File: src/rtl/generator_stare_afisaj_pkg.sv
// Shared types for the display status generator: FSM states, BCD digit width
// and the two-digit run-timer increment.
package generator_stare_afisaj_pkg;

  typedef enum logic [1:0] {
    OPRIT   = 2'd0,
    INAINTE = 2'd1,
    STANGA  = 2'd2,
    DREAPTA = 2'd3
  } stare_t;

  localparam int                BCD_W   = 4;
  localparam logic [BCD_W-1:0] BCD_MAX = 4'd9;

  typedef struct packed {
    logic [BCD_W-1:0] zeci;
    logic [BCD_W-1:0] unitati;
  } timp_t;

  // 00..99 seconds, 99 wraps to 00
  function automatic timp_t timp_inc(input timp_t t);
    timp_t r;
    r = t;
    if (t.unitati == BCD_MAX) begin
      r.unitati = '0;
      r.zeci    = (t.zeci == BCD_MAX) ? '0 : t.zeci + 1'b1;
    end else begin
      r.unitati = t.unitati + 1'b1;
    end
    return r;
  endfunction

endpackage

File: src/rtl/generator_stare_afisaj_filtru.sv
// 2-FF synchroniser followed by a stability filter: the output follows the
// synchronised input only after it has differed for DEB_CYCLES consecutive cycles.
module filtru_debounce #(
  parameter int DEB_CYCLES = 500000
) (
  input  logic clock,
  input  logic reset_n,
  input  logic in_raw,
  output logic out_filt
);

  localparam int CW = (DEB_CYCLES > 1) ? $clog2(DEB_CYCLES) : 1;

  logic [1:0]    sync;
  logic [CW-1:0] cnt;

  always_ff @(posedge clock or negedge reset_n) begin
    if (!reset_n) begin
      sync     <= '0;
      cnt      <= '0;
      out_filt <= 1'b0;
    end else begin
      sync <= {sync[0], in_raw};
      // any return to the filtered value restarts the count
      if (sync[1] != out_filt) begin
        if (cnt == CW'(DEB_CYCLES - 1)) begin
          out_filt <= sync[1];
          cnt      <= '0;
        end else begin
          cnt <= cnt + 1'b1;
        end
      end else begin
        cnt <= '0;
      end
    end
  end

endmodule

File: src/rtl/generator_stare_afisaj.sv
// Turns the line sensors and start/stop button into the display driver's
// status: blinking turn indicators, stop flag and a two-digit BCD run timer.
module generator_stare_afisaj
  import generator_stare_afisaj_pkg::*;
#(
  parameter int DEB_CYCLES = 500000,
  parameter int TICK_DIV   = 50000000,
  parameter int BLINK_DIV  = 12500000
) (
  input  logic             clock,
  input  logic             reset_n,
  input  logic             senzor_stanga,
  input  logic             senzor_dreapta,
  input  logic             buton_start,
  output logic             semnal_stanga,
  output logic             semnal_dreapta,
  output logic             stop,
  output logic [BCD_W-1:0] cifra_zeci,
  output logic [BCD_W-1:0] cifra_unitati
);

  localparam int TW = (TICK_DIV  > 1) ? $clog2(TICK_DIV)  : 1;
  localparam int BW = (BLINK_DIV > 1) ? $clog2(BLINK_DIV) : 1;

  logic [2:0] raw, filt;
  logic       buton_prev, start_p;
  stare_t     stare, stare_next;

  logic [TW-1:0] presc, presc_d;
  logic [BW-1:0] blink_cnt, blink_cnt_d;
  logic          faza, faza_d;
  timp_t         timp, timp_d;
  logic          stop_d, stanga_d, dreapta_d;

  assign raw = {buton_start, senzor_dreapta, senzor_stanga};

  for (genvar i = 0; i < 3; i++) begin : g_deb
    filtru_debounce #(.DEB_CYCLES(DEB_CYCLES)) u_deb (
      .clock   (clock),
      .reset_n (reset_n),
      .in_raw  (raw[i]),
      .out_filt(filt[i])
    );
  end

  assign start_p = filt[2] & ~buton_prev;

  always_ff @(posedge clock or negedge reset_n) begin
    if (!reset_n) stare <= OPRIT;
    else          stare <= stare_next;
  end

  always_comb begin
    stare_next = stare;
    if (stare == OPRIT) begin
      if (start_p) stare_next = INAINTE;
    end else if (start_p) begin
      stare_next = OPRIT;
    end else begin
      case (filt[1:0])
        2'b01:   stare_next = STANGA;
        2'b10:   stare_next = DREAPTA;
        default: stare_next = INAINTE;
      endcase
    end
  end

  always_comb begin
    blink_cnt_d = '0;
    faza_d      = 1'b0;
    if (stare_next == STANGA || stare_next == DREAPTA) begin
      // every entry, including a direct left<->right swap, starts ON
      if (stare_next != stare) begin
        faza_d = 1'b1;
      end else if (blink_cnt == BW'(BLINK_DIV - 1)) begin
        faza_d = ~faza;
      end else begin
        blink_cnt_d = blink_cnt + 1'b1;
        faza_d      = faza;
      end
    end

    presc_d = presc;
    timp_d  = timp;
    if (stare == OPRIT) begin
      presc_d = '0;
      if (start_p) timp_d = '0;
    end else if (presc == TW'(TICK_DIV - 1)) begin
      presc_d = '0;
      timp_d  = timp_inc(timp);
    end else begin
      presc_d = presc + 1'b1;
    end

    stop_d    = (stare_next == OPRIT);
    stanga_d  = (stare_next == STANGA)  & faza_d;
    dreapta_d = (stare_next == DREAPTA) & faza_d;
  end

  always_ff @(posedge clock or negedge reset_n) begin
    if (!reset_n) begin
      buton_prev     <= 1'b0;
      presc          <= '0;
      blink_cnt      <= '0;
      faza           <= 1'b0;
      timp           <= '0;
      stop           <= 1'b1;
      semnal_stanga  <= 1'b0;
      semnal_dreapta <= 1'b0;
    end else begin
      buton_prev     <= filt[2];
      presc          <= presc_d;
      blink_cnt      <= blink_cnt_d;
      faza           <= faza_d;
      timp           <= timp_d;
      stop           <= stop_d;
      semnal_stanga  <= stanga_d;
      semnal_dreapta <= dreapta_d;
    end
  end

  assign cifra_zeci    = timp.zeci;
  assign cifra_unitati = timp.unitati;

endmodule

File: config.mk
export PLATFORM = asap7
export DESIGN_NAME = generator_stare_afisaj
export DESIGN_NICKNAME = d
export VERILOG_FILES = /design/src/rtl/generator_stare_afisaj_pkg.sv /design/src/rtl/generator_stare_afisaj_filtru.sv /design/src/rtl/generator_stare_afisaj.sv
export SDC_FILE = /design/constraint.sdc
export NUM_CORES = 1
export LEC_CHECK = 0
export BUFFER_PORTS_ARGS = -buffer_cell BUFx4_ASAP7_75t_R
export CORE_MARGIN = 0.5
export CORE_UTILIZATION = 40
export CORNER = BC
export CTS_CLUSTER_SIZE = 12
export DETAILED_ROUTE_END_ITERATION = 10
export GPL_TIMING_DRIVEN = 1
export PLACE_DENSITY = 0.67
export SYNTH_ARGS = -nofsm -noshare
export SYNTH_HDL_FRONTEND = slang
export SYNTH_SLANG_ARGS = --single-unit
File: constraint.sdc
# times in ps, capacitances in fF
create_clock -name clock -period 310 [get_ports clock]
set_input_delay 15.5 -clock clock [delete_from_list [all_inputs] [get_ports clock]]
set_output_delay 15.5 -clock clock [all_outputs]
set_load 0.5 [all_outputs]
==> metrics.cfg, run 1 <==
[synthesis]
synth_area_leaders = DFFASRHQNx1, AND3x1, NAND2x1
synth-async-reset-ratio_pct = 100.0
yosysTopAreaCellShare_pct = 52.26
ys_seq_elements = 131
yosysWarningCount = 1
avgSynthCellArea_um2 = 0.1555
synth_top_cell_by_area = DFFASRHQNx1
ys_types = 33
synth_flop_cell = DFFASRHQNx1
synthTopCellsByCount = DFFASRHQNx1, AND3x1, NAND2x1, INVx1, OR3x1
ys_seq_area_share_pct = 52.26
syn_area_um2 = 95.02
synthCells = 611
yosysMostFrequentCell = DFFASRHQNx1

[layout]
n_antenna_cell = 0
design_area_um2 = 110.6
fin_nets = 783
drive_above_1_share_pct = 24.56
area_delta_synth_final_pct = 16.39
final_cells = 902

[timing]
slew_headroom_pct = 63.54
tightest_slew_ps = 116.7
drv_slew = 0
fmax_mhz = 3972
finalCritPeriodShare_pct = 81.22
tns_ps = 0
period_needed_ps = 251.8
hold_viol_final = 0
setup_violations = 0
rsz0062_at_grt = no
skew_ps = 4.396

[setup_path]
crit_chain = OR5x1 > OR4x2 > OR4x1 > OR5x1 > AOI21x1
startpoint = presc[0]$_DFF_PN0_
startpoint_type = flip-flop
worstPathArrival_ps = 297
path_class = reg2reg
crit_path_end_kind = flip-flop
slowest_delay_ps = 54
crit_top_cell = OR5x1
required_ps = 355
cp_slowest_cell = DFFASRHQNx1
crit_path_max_fanout = 7
timing.rr.start = presc[0]$_DFF_PN0_

[power_and_ir_drop]
power_frac_clock_pct = 60.6
irDropWorstVdd_v = 0.004571
switchingPower_uw = 315.5
power_density_nw_per_um2 = 9641
seqPwrFrac_pct = 34.7
p_int_uw = 750.7
p_leak_nw = 51.26
p_total_mw = 1.066
pwr-share-comb_pct = 4.8
switching_share_pct = 29.59

[clocking]
cts.repair.resized = 0
cts_sinks = 131
numCtsBuffers = 17
clk_path_buf_depth = 2
tritoncts = done
path_clk_slew_ps = 11
hold_buffers = 15
root_buffer = BUFx4
cts_setup_buffers = 0
h-tree-depth = 4
clk_latency_ps = 62

[die]
ios = 16
placementRows = 56
fp.coreArea_um2 = 231.9
dieArea_um2 = 269.4
die_w_um = 16.41
initial_core_util_pct = 40.98
die_h_um = 16.41

[detailed_routing]
routed_wl_mm = 1.516
antenna_left = 0
drt-vias-per-instance = 6.772
drt_iter0_markers = 145
num_vias = 6108
drcViolationCount = 0
dr.pass1.iters = 3
wl_per_cell_um = 1.681

[global_route]
grt_overflow_total = 0
grt_pass1_wl_mm = 2.554
grt_pass1_vias = 5489
grt_max_degree = 80
grt_usage_pct = 7.278

[placed_design]
dp_hpwl_mm = 1.025
place_area_um2 = 104.6
gp_congestion = 0.5367
port_buffers = 15
dp_cells = 856

[min_path]
hold_path.class = in2async

[flow_run]
max-cap-violations = 0

[outcome]
status = finished, final reports clean

==> path summary, 6_finish.rpt <==
check	slack (ps)	end	depth (start not counted)
worst max-delay path	58	presc[23]$_DFF_PN0_	5
worst min-delay path	4	blink_cnt[3]$_DFF_PN0_	4
worst max register to register	58	presc[23]$_DFF_PN0_	5
worst min register to register	32	g_deb[0].u_deb.sync[1]$_DFF_PN0_	1
max in group asynchronous	265	blink_cnt[0]$_DFF_PN0_	4
min in group clock	5	g_deb[1].u_deb.sync[0]$_DFF_PN0_	5
==> stage by stage <==
step | worst slack [ps] | hold WS, ps | utilization, %
3_3_place_gp | 66.03 | 21.72 | 45.13
2_1_floorplan | 71.45 | -10.29 | -
6_report | 58.21 | 3.582 | 47.69
5_1_grt | 53.22 | 2.486 | 47.69
3_5_place_dp | 64.01 | 21.77 | 45.13
4_1_cts | 58.57 | 2.369 | 47.69
==> layout make-up <==
type,instances,area [um2]
fillers,1175,121.3
flip-flops and latches,131,49.66
multi-input cells,417,41.99
tie cells,131,5.730
clock buffers,20,3.907
well taps,112,3.266
repair buffers,35,3.120
inverters,45,1.968
clock inverters,11,0.9477
==> sequential cells by signal (all words and copies together), names as in the netlist <==
register	flops
g_deb.u_deb.cnt	57
presc	26
blink_cnt	24
g_deb.u_deb.sync	6
cifra_unitati	4
cifra_zeci	4
g_deb.u_deb.out_filt	3
stare	2
buton_prev	1
faza	1
semnal_dreapta	1
semnal_stanga	1
stop	1
==> critical path, delay by kind of cell, from the launching register on <==
kind               cells  cell delay (ps)
and+or+nand+nor        4              170
DFF                    1               54
AOI/OAI and AO/OA      1               11
==> cells by family after synthesis <==
logic type | after synthesis | synth area share (%)
and+or+nand+nor | 325 | 31.81
DFF | 131 | 52.26
AOI/OAI and AO/OA | 64 | 7.657
buffers and inverters | 62 | 3.499
xor gates and xnor gates | 28 | 4.726
other | 1 | 0.04603
==> layer usage <==
| metal | vias to the layer above | track usage [%] | wire (um) |
|---|---|---|---|
| M4 | 26 | 2.113 | 92 |
| M2 | 3520 | 17.80 | 629 |
| M6 | 0 | 0 | 0 |
| M3 | 221 | 14.05 | 772 |
| M1 | 2341 | - | - |
| M7 | - | 0 | 0 |
| M5 | 0 | 1.942 | 22 |
==> power groups by stage <==
stage / sequential [mW] / clock (mW) / combinational (mW)
after detailed placement: 0.378 / 0 / 0.0464
after global placement: 0.378 / 0 / 0.0463
after floorplan: 0.377 / 0 / 0.0302
after CTS: 0.370 / 0.655 / 0.0507
final: 0.370 / 0.646 / 0.0509
after global routing: 0.370 / 0.676 / 0.0549
==> layout by cell type (no fill, tap or decap), types with 2 or more instances in the layout <==
cell	count
DFFASRHQNx1	131
TIEHIx1	131
AND3x1	73
NAND2x1	70
INVx1	45
OR3x1	43
AND2x2	34
OR2x2	26
OR4x1	26
OAI21x1	25
XOR2x2	19
OR5x1	19
BUFx4	16
BUFx10	16
BUFx2	16
OA211x2	14
AND4x1	10
OA21x2	10
XNOR2x2	9
AO21x1	9
NOR2x1	4
OR3x4	4
INVx3	4
INVx4	4
BUFx3	4
AND5x1	3
OR4x2	3
AND3x2	3
NOR3x1	3
INVx5	3
OA31x2	2
OR2x4	2
AO32x1	2
BUFx12	2
Power figures use the tool's default switching activity.
==> run 2, diff against run 1 <==
==> constraint.sdc (replaced) <==
# times in ps, capacitances in fF
create_clock -name clock -period 235 [get_ports clock]
set_input_delay 11.75 -clock clock [delete_from_list [all_inputs] [get_ports clock]]
set_output_delay 11.75 -clock clock [all_outputs]
set_load 0.5 [all_outputs]
==> run 2 against run 1 <==
  * Utilization grew 2.1 points
  * Clock-buffer cell count up 2
  * Critical path type unchanged
  * Clock power is 39% higher
  * Register-to-register slack got worse by 48 ps
  * Design area increased by 4.4%
  * Sequential power grew 31%
  * Clock skew rose by 1.2 ps
  * First-iteration DRC count up 48%
  * Worst setup slack worse by 48 ps
  * Combinational power is 53% higher
  * Global-route usage up 0.31 points
  * Largest power group unchanged
==> metrics.cfg, run 2 (same netlist as run 1, synthesis figures left out) <==
[die]
dieArea_um2 = 269.4
die_w_um = 16.41
fp.coreArea_um2 = 231.9
ios = 16
placementRows = 56
die_h_um = 16.41
initial_core_util_pct = 40.98

[power_and_ir_drop]
irDropWorstVdd_v = 0.005235
power_density_nw_per_um2 = 12650
p_leak_nw = 58.34
p_total_mw = 1.461

[detailed_routing]
drcViolationCount = 0
drt-vias-per-instance = 6.640
routed_wl_mm = 1.584
wl_per_cell_um = 1.662
dr.pass1.iters = 3
num_vias = 6328
drt_iter0_markers = 215
antenna_left = 0

[layout]
drive_above_1_share_pct = 29.13
seq_area_um2 = 49.66
top_register = g_deb.u_deb.cnt
fillers = 1183
area_delta_synth_final_pct = 21.51
largest_reg_flops = 57
multi_input_area_um2 = 41.99
n_antenna_cell = 0
fin_nets = 833
layout_common_cells = DFFASRHQNx1, TIEHIx1, AND3x1
final_cells = 953
fin_util_pct = 49.79
top_regs = g_deb.u_deb.cnt: 57 flops, presc: 26 flops, blink_cnt: 24 flops

[clocking]
root_buffer = BUFx4
cts.repair.resized = 0
clk_latency_ps = 63
hold_buffers = 19
cts_sinks = 131
numCtsBuffers = 17
cts_setup_buffers = 0
clk_path_buf_depth = 2
h-tree-depth = 4
path_clk_slew_ps = 11
tritoncts = done

[timing]
drv_slew = 0
rsz0062_at_grt = no
period_needed_ps = 225.2
finalCritPeriodShare_pct = 95.83
setup_violations = 0
tightest_slew_ps = 99.14
hold_ws_ps = 11.14
skew_ps = 5.637
tns_ps = 0
slew_headroom_pct = 69.02
fmax_mhz = 4441
hold_viol_final = 0

[global_route]
grt_overflow_total = 0
grt_pass1_wl_mm = 2.659
grt_max_degree = 34
grt_usage_pct = 7.590
grt_pass1_vias = 5852

[setup_path]
crit_path_max_fanout = 6
critPathBufInv = 0
crit_family = simple AND/OR/NAND/NOR gates
required_ps = 280
crit_cells = 5
startpoint_type = flip-flop
worst-r2r-cell-count = 5
slowest_delay_ps = 49
worstPathArrival_ps = 271
cp_slowest_cell = OR5x1
crit_path_end_kind = flip-flop
crit_top_cell = OR5x1
path_class = reg2reg
crit_chain = OR5x1 > OR5x1 > OR4x1 > XOR2x2 > AND2x2

[outcome]
status = finished, final reports clean

[placed_design]
dp_hpwl_mm = 1.109
port_buffers = 15
dp_cells = 902
gp_congestion = 0.5494

[min_path]
hold_path.class = in2async

[flow_run]
max-cap-violations = 0

## run 2: metrics by stage
| step | area (um2) | setup WS (ps) |
|---|---|---|
| floorplan | 100.7 | 0.1183 |
| global placement | 108.7 | 15.86 |
| detailed placement | 108.7 | 14.85 |
| CTS | 115.5 | 10.99 |
| global route | 115.5 | 6.212 |
| finish | 115.5 | 9.804 |
## run 2: final cells by class
class	count	share of cell area, %
flip-flops and latches	131	43.01
multi-input cells	417	36.37
repair buffers	85	6.440
tie cells	131	4.963
clock buffers	22	3.776
well taps	112	2.829
inverters	45	1.705
clock inverters	10	0.9092
## run 2: worst paths after layout
check / startpoint / to / slack, ps
worst max-delay path: presc[3]$_DFF_PN0_ / presc[25]$_DFF_PN0_ / 10
worst min-delay path: reset_n / presc[13]$_DFF_PN0_ / 11
worst max register to register: presc[3]$_DFF_PN0_ / presc[25]$_DFF_PN0_ / 10
worst min register to register: g_deb[0].u_deb.sync[0]$_DFF_PN0_ / g_deb[0].u_deb.sync[1]$_DFF_PN0_ / 29
max in group asynchronous: reset_n / stop$_DFF_PN1_ / 161
min in group clock: senzor_stanga / g_deb[0].u_deb.sync[0]$_DFF_PN0_ / 12
## run 2: power breakdown
part | total [mW] | leakage [nW] | switching (mW) | internal (mW)
Sequential | 0.484 | 13.2 | 0.00425 | 0.480
Combinational | 0.0778 | 40.4 | 0.0528 | 0.0250
Clock | 0.899 | 4.74 | 0.359 | 0.540
## run 2: worst min-delay path: stages
cell and delay, ps:
BUFx2 10, BUFx2 11, BUFx2 11, BUFx4 19, BUFx3 27
## run 2: layer usage
metal / routed length (um) / vias up / GRT usage (%) / share of wire [%]
M3: 803 / 229 / 15.02 / 51
M4: 94 / 18 / 1.862 / 5.9
M7: 0 / - / 0 / 0
M1: - / 2442 / - / -
M6: 0 / 0 / 0 / 0
M5: 20 / 0 / 1.835 / 1.3
M2: 666 / 3639 / 18.59 / 42
==> run 3, diff against run 2 <==
--- a/config.mk
+++ b/config.mk
@@ -12,7 +12,7 @@
 export CTS_CLUSTER_SIZE = 12
 export DETAILED_ROUTE_END_ITERATION = 10
 export GPL_TIMING_DRIVEN = 1
-export PLACE_DENSITY = 0.67
+export PLACE_DENSITY = 0.69
 export SYNTH_ARGS = -nofsm -noshare
 export SYNTH_HDL_FRONTEND = slang
 export SYNTH_SLANG_ARGS = --single-unit
==> constraint.sdc (replaced) <==
# times in ps, capacitances in fF
create_clock -name clock -period 200 [get_ports clock]
set_input_delay 10 -clock clock [delete_from_list [all_inputs] [get_ports clock]]
set_output_delay 10 -clock clock [all_outputs]
set_load 0.5 [all_outputs]
==> run 3 against run 2 <==
  * Critical path depth unchanged
  * Clock skew decreased by 1.6 ps
  * Combinational power increased by 26%
  * Critical path type unchanged
  * The flow now finishes with violations (negative setup slack)
==> metrics.cfg, run 3 (same netlist as run 1, synthesis figures left out) <==
[outcome]
status = finished, violations left
violations = negative setup slack

[setup_path]
timing.rr.start = presc[4]$_DFF_PN0_
crit_family = simple AND/OR/NAND/NOR gates
startpoint_type = flip-flop
rr_endpoint = presc[25]$_DFF_PN0_
crit_path_end_kind = flip-flop
worst-r2r-cell-count = 5
worstPathArrival_ps = 264
crit_path_max_fanout = 6
cp_slowest_cell = OR5x1
required_ps = 247
crit_chain = OR5x1 > OR5x1 > OR4x1 > XOR2x2 > AND2x2
slowest_delay_ps = 47
path_class = reg2reg
crit_top_cell = OR5x1
critPathBufInv = 0
ff2ff_setup_slack_ps = -17

[layout]
seq_area_um2 = 49.66
multi_input_area_um2 = 42.69
n_antenna_cell = 0
layout_common_cells = DFFASRHQNx1, TIEHIx1, BUFx3
top_register = g_deb.u_deb.cnt
final_cells = 1042
fin_util_pct = 53.58
fin_nets = 922
drive_above_1_share_pct = 36.24
fillers = 1209
top_regs = g_deb.u_deb.cnt: 57 flops, presc: 26 flops, blink_cnt: 24 flops
area_delta_synth_final_pct = 30.75
largest_reg_flops = 57
design_area_um2 = 124.2

[timing]
tns_ps = -394.0
hold_ws_ps = 1.436
period_needed_ps = 217.4
skew_ps = 4.026
finalCritPeriodShare_pct = 108.7
hold_viol_final = 0
rsz0062_at_grt = yes
fmax_mhz = 4599
setup_violations = 58
drv_slew = 0
tightest_slew_ps = 146.5
finalWorstSetupSlack_ps = -17.42
slew_headroom_pct = 54.23

[placed_design]
place_ws_ps = -18.84
dp_hpwl_mm = 1.160
gp_congestion = 0.5573
port_buffers = 15
place_area_um2 = 115.8
dp_cells = 976

[clocking]
cts_sinks = 131
root_buffer = BUFx4
numCtsBuffers = 17
h-tree-depth = 4
clk_path_buf_depth = 2
path_clk_slew_ps = 12
tritoncts = done
clk_latency_ps = 62

[die]
die_h_um = 16.41
initial_core_util_pct = 40.98
dieArea_um2 = 269.4
placementRows = 56
die_w_um = 16.41
ios = 16
fp.coreArea_um2 = 231.9

[detailed_routing]
antenna_left = 0
drt-vias-per-instance = 6.453
dr_wl_m4_um = 118
wl_m3_um = 862
num_vias = 6724
highest_layer = M5
drcViolationCount = 0
routed_wl_mm = 1.653
dr.pass1.iters = 4
wl_m2_um = 648
wl_per_cell_um = 1.586
drt_iter0_markers = 154

[power_and_ir_drop]
seqPwrFrac_pct = 33.1
power_density_nw_per_um2 = 13830
irDropWorstVdd_v = 0.005754
p_total_mw = 1.718
p_int_mw = 1.200
power_frac_clock_pct = 61.2
switchingPower_uw = 518.3
switching_share_pct = 30.17
pwr-share-comb_pct = 5.7
p_leak_nw = 73.48

[global_route]
grt_overflow_total = 0
grt_usage_pct = 7.954
grt_max_degree = 42
grt_pass1_wl_mm = 2.809
grt_pass1_vias = 6316

[min_path]
hold_path.class = in2async

[flow_run]
max-cap-violations = 0

run 3: cell types whose count changed in the layout (fill, tap and decap cells not counted), moves of 2 or more:
cell	previous run	this run
INVx3	4	1
AND2x4	0	6
OR2x6	0	2
BUFx3	50	127
BUFx6f	1	12
AND2x2	34	28
BUFx8	3	1
INVx5	0	7
run 3: worst min-delay path, delay by kind of cell:
family	cells	cell delay, ps
buffers and inverters	5	73
run 3: area by class of cell:
class | instances | area share [%]
well taps | 112 | 2.629
flip-flops and latches | 131 | 39.97
tie cells | 131 | 4.612
multi-input cells | 418 | 34.36
inverters | 45 | 1.584
clock inverters | 12 | 0.9154
repair buffers | 173 | 12.70
clock buffers | 20 | 3.227
run 3: power by group through the flow:
stage | Combinational [mW] | Clock, mW | Sequential [mW]
finish | 0.0984 | 1.05 | 0.568
global route | 0.106 | 1.09 | 0.568
CTS | 0.0965 | 1.06 | 0.568
detailed placement | 0.0882 | 0 | 0.581
global placement | 0.0877 | 0 | 0.581
floorplan | 0.0468 | 0 | 0.585
run 3: routing by layer:
layer / global-route usage [%] / vias to the layer above
M1: - / 2623
M2: 18.39 / 3799
M3: 16.34 / 272
M4: 2.379 / 30
M5: 1.835 / 0
M6: 0 / 0
M7: 0 / -
run 3: worst max-delay path by stage:
stage	from	end	slack, ps	cells after the start
2_1_floorplan	g_deb[1].u_deb.cnt[1]$_DFF_PN0_	g_deb[1].u_deb.cnt[18]$_DFF_PN0_	-34	7
3_3_place_gp	presc[2]$_DFF_PN0_	presc[25]$_DFF_PN0_	-19	5
3_5_place_dp	presc[2]$_DFF_PN0_	presc[25]$_DFF_PN0_	-19	5
4_1_cts	presc[4]$_DFF_PN0_	presc[25]$_DFF_PN0_	-17	5
5_1_grt	presc[4]$_DFF_PN0_	presc[25]$_DFF_PN0_	-22	5
6_report	presc[4]$_DFF_PN0_	presc[25]$_DFF_PN0_	-17	5
run 3: repair_timing:
| item | CTS | global route |
|---|---|---|
| resized for setup | 10 | 3 |
| hold endpoints to repair | 44 | 0 |
| setup endpoints to repair | 62 | 68 |
| setup buffers | 8 | 7 |
| pin swaps | 26 | 18 |
| gates cloned | 1 | 0 |
| hold buffers | 19 | 0 |
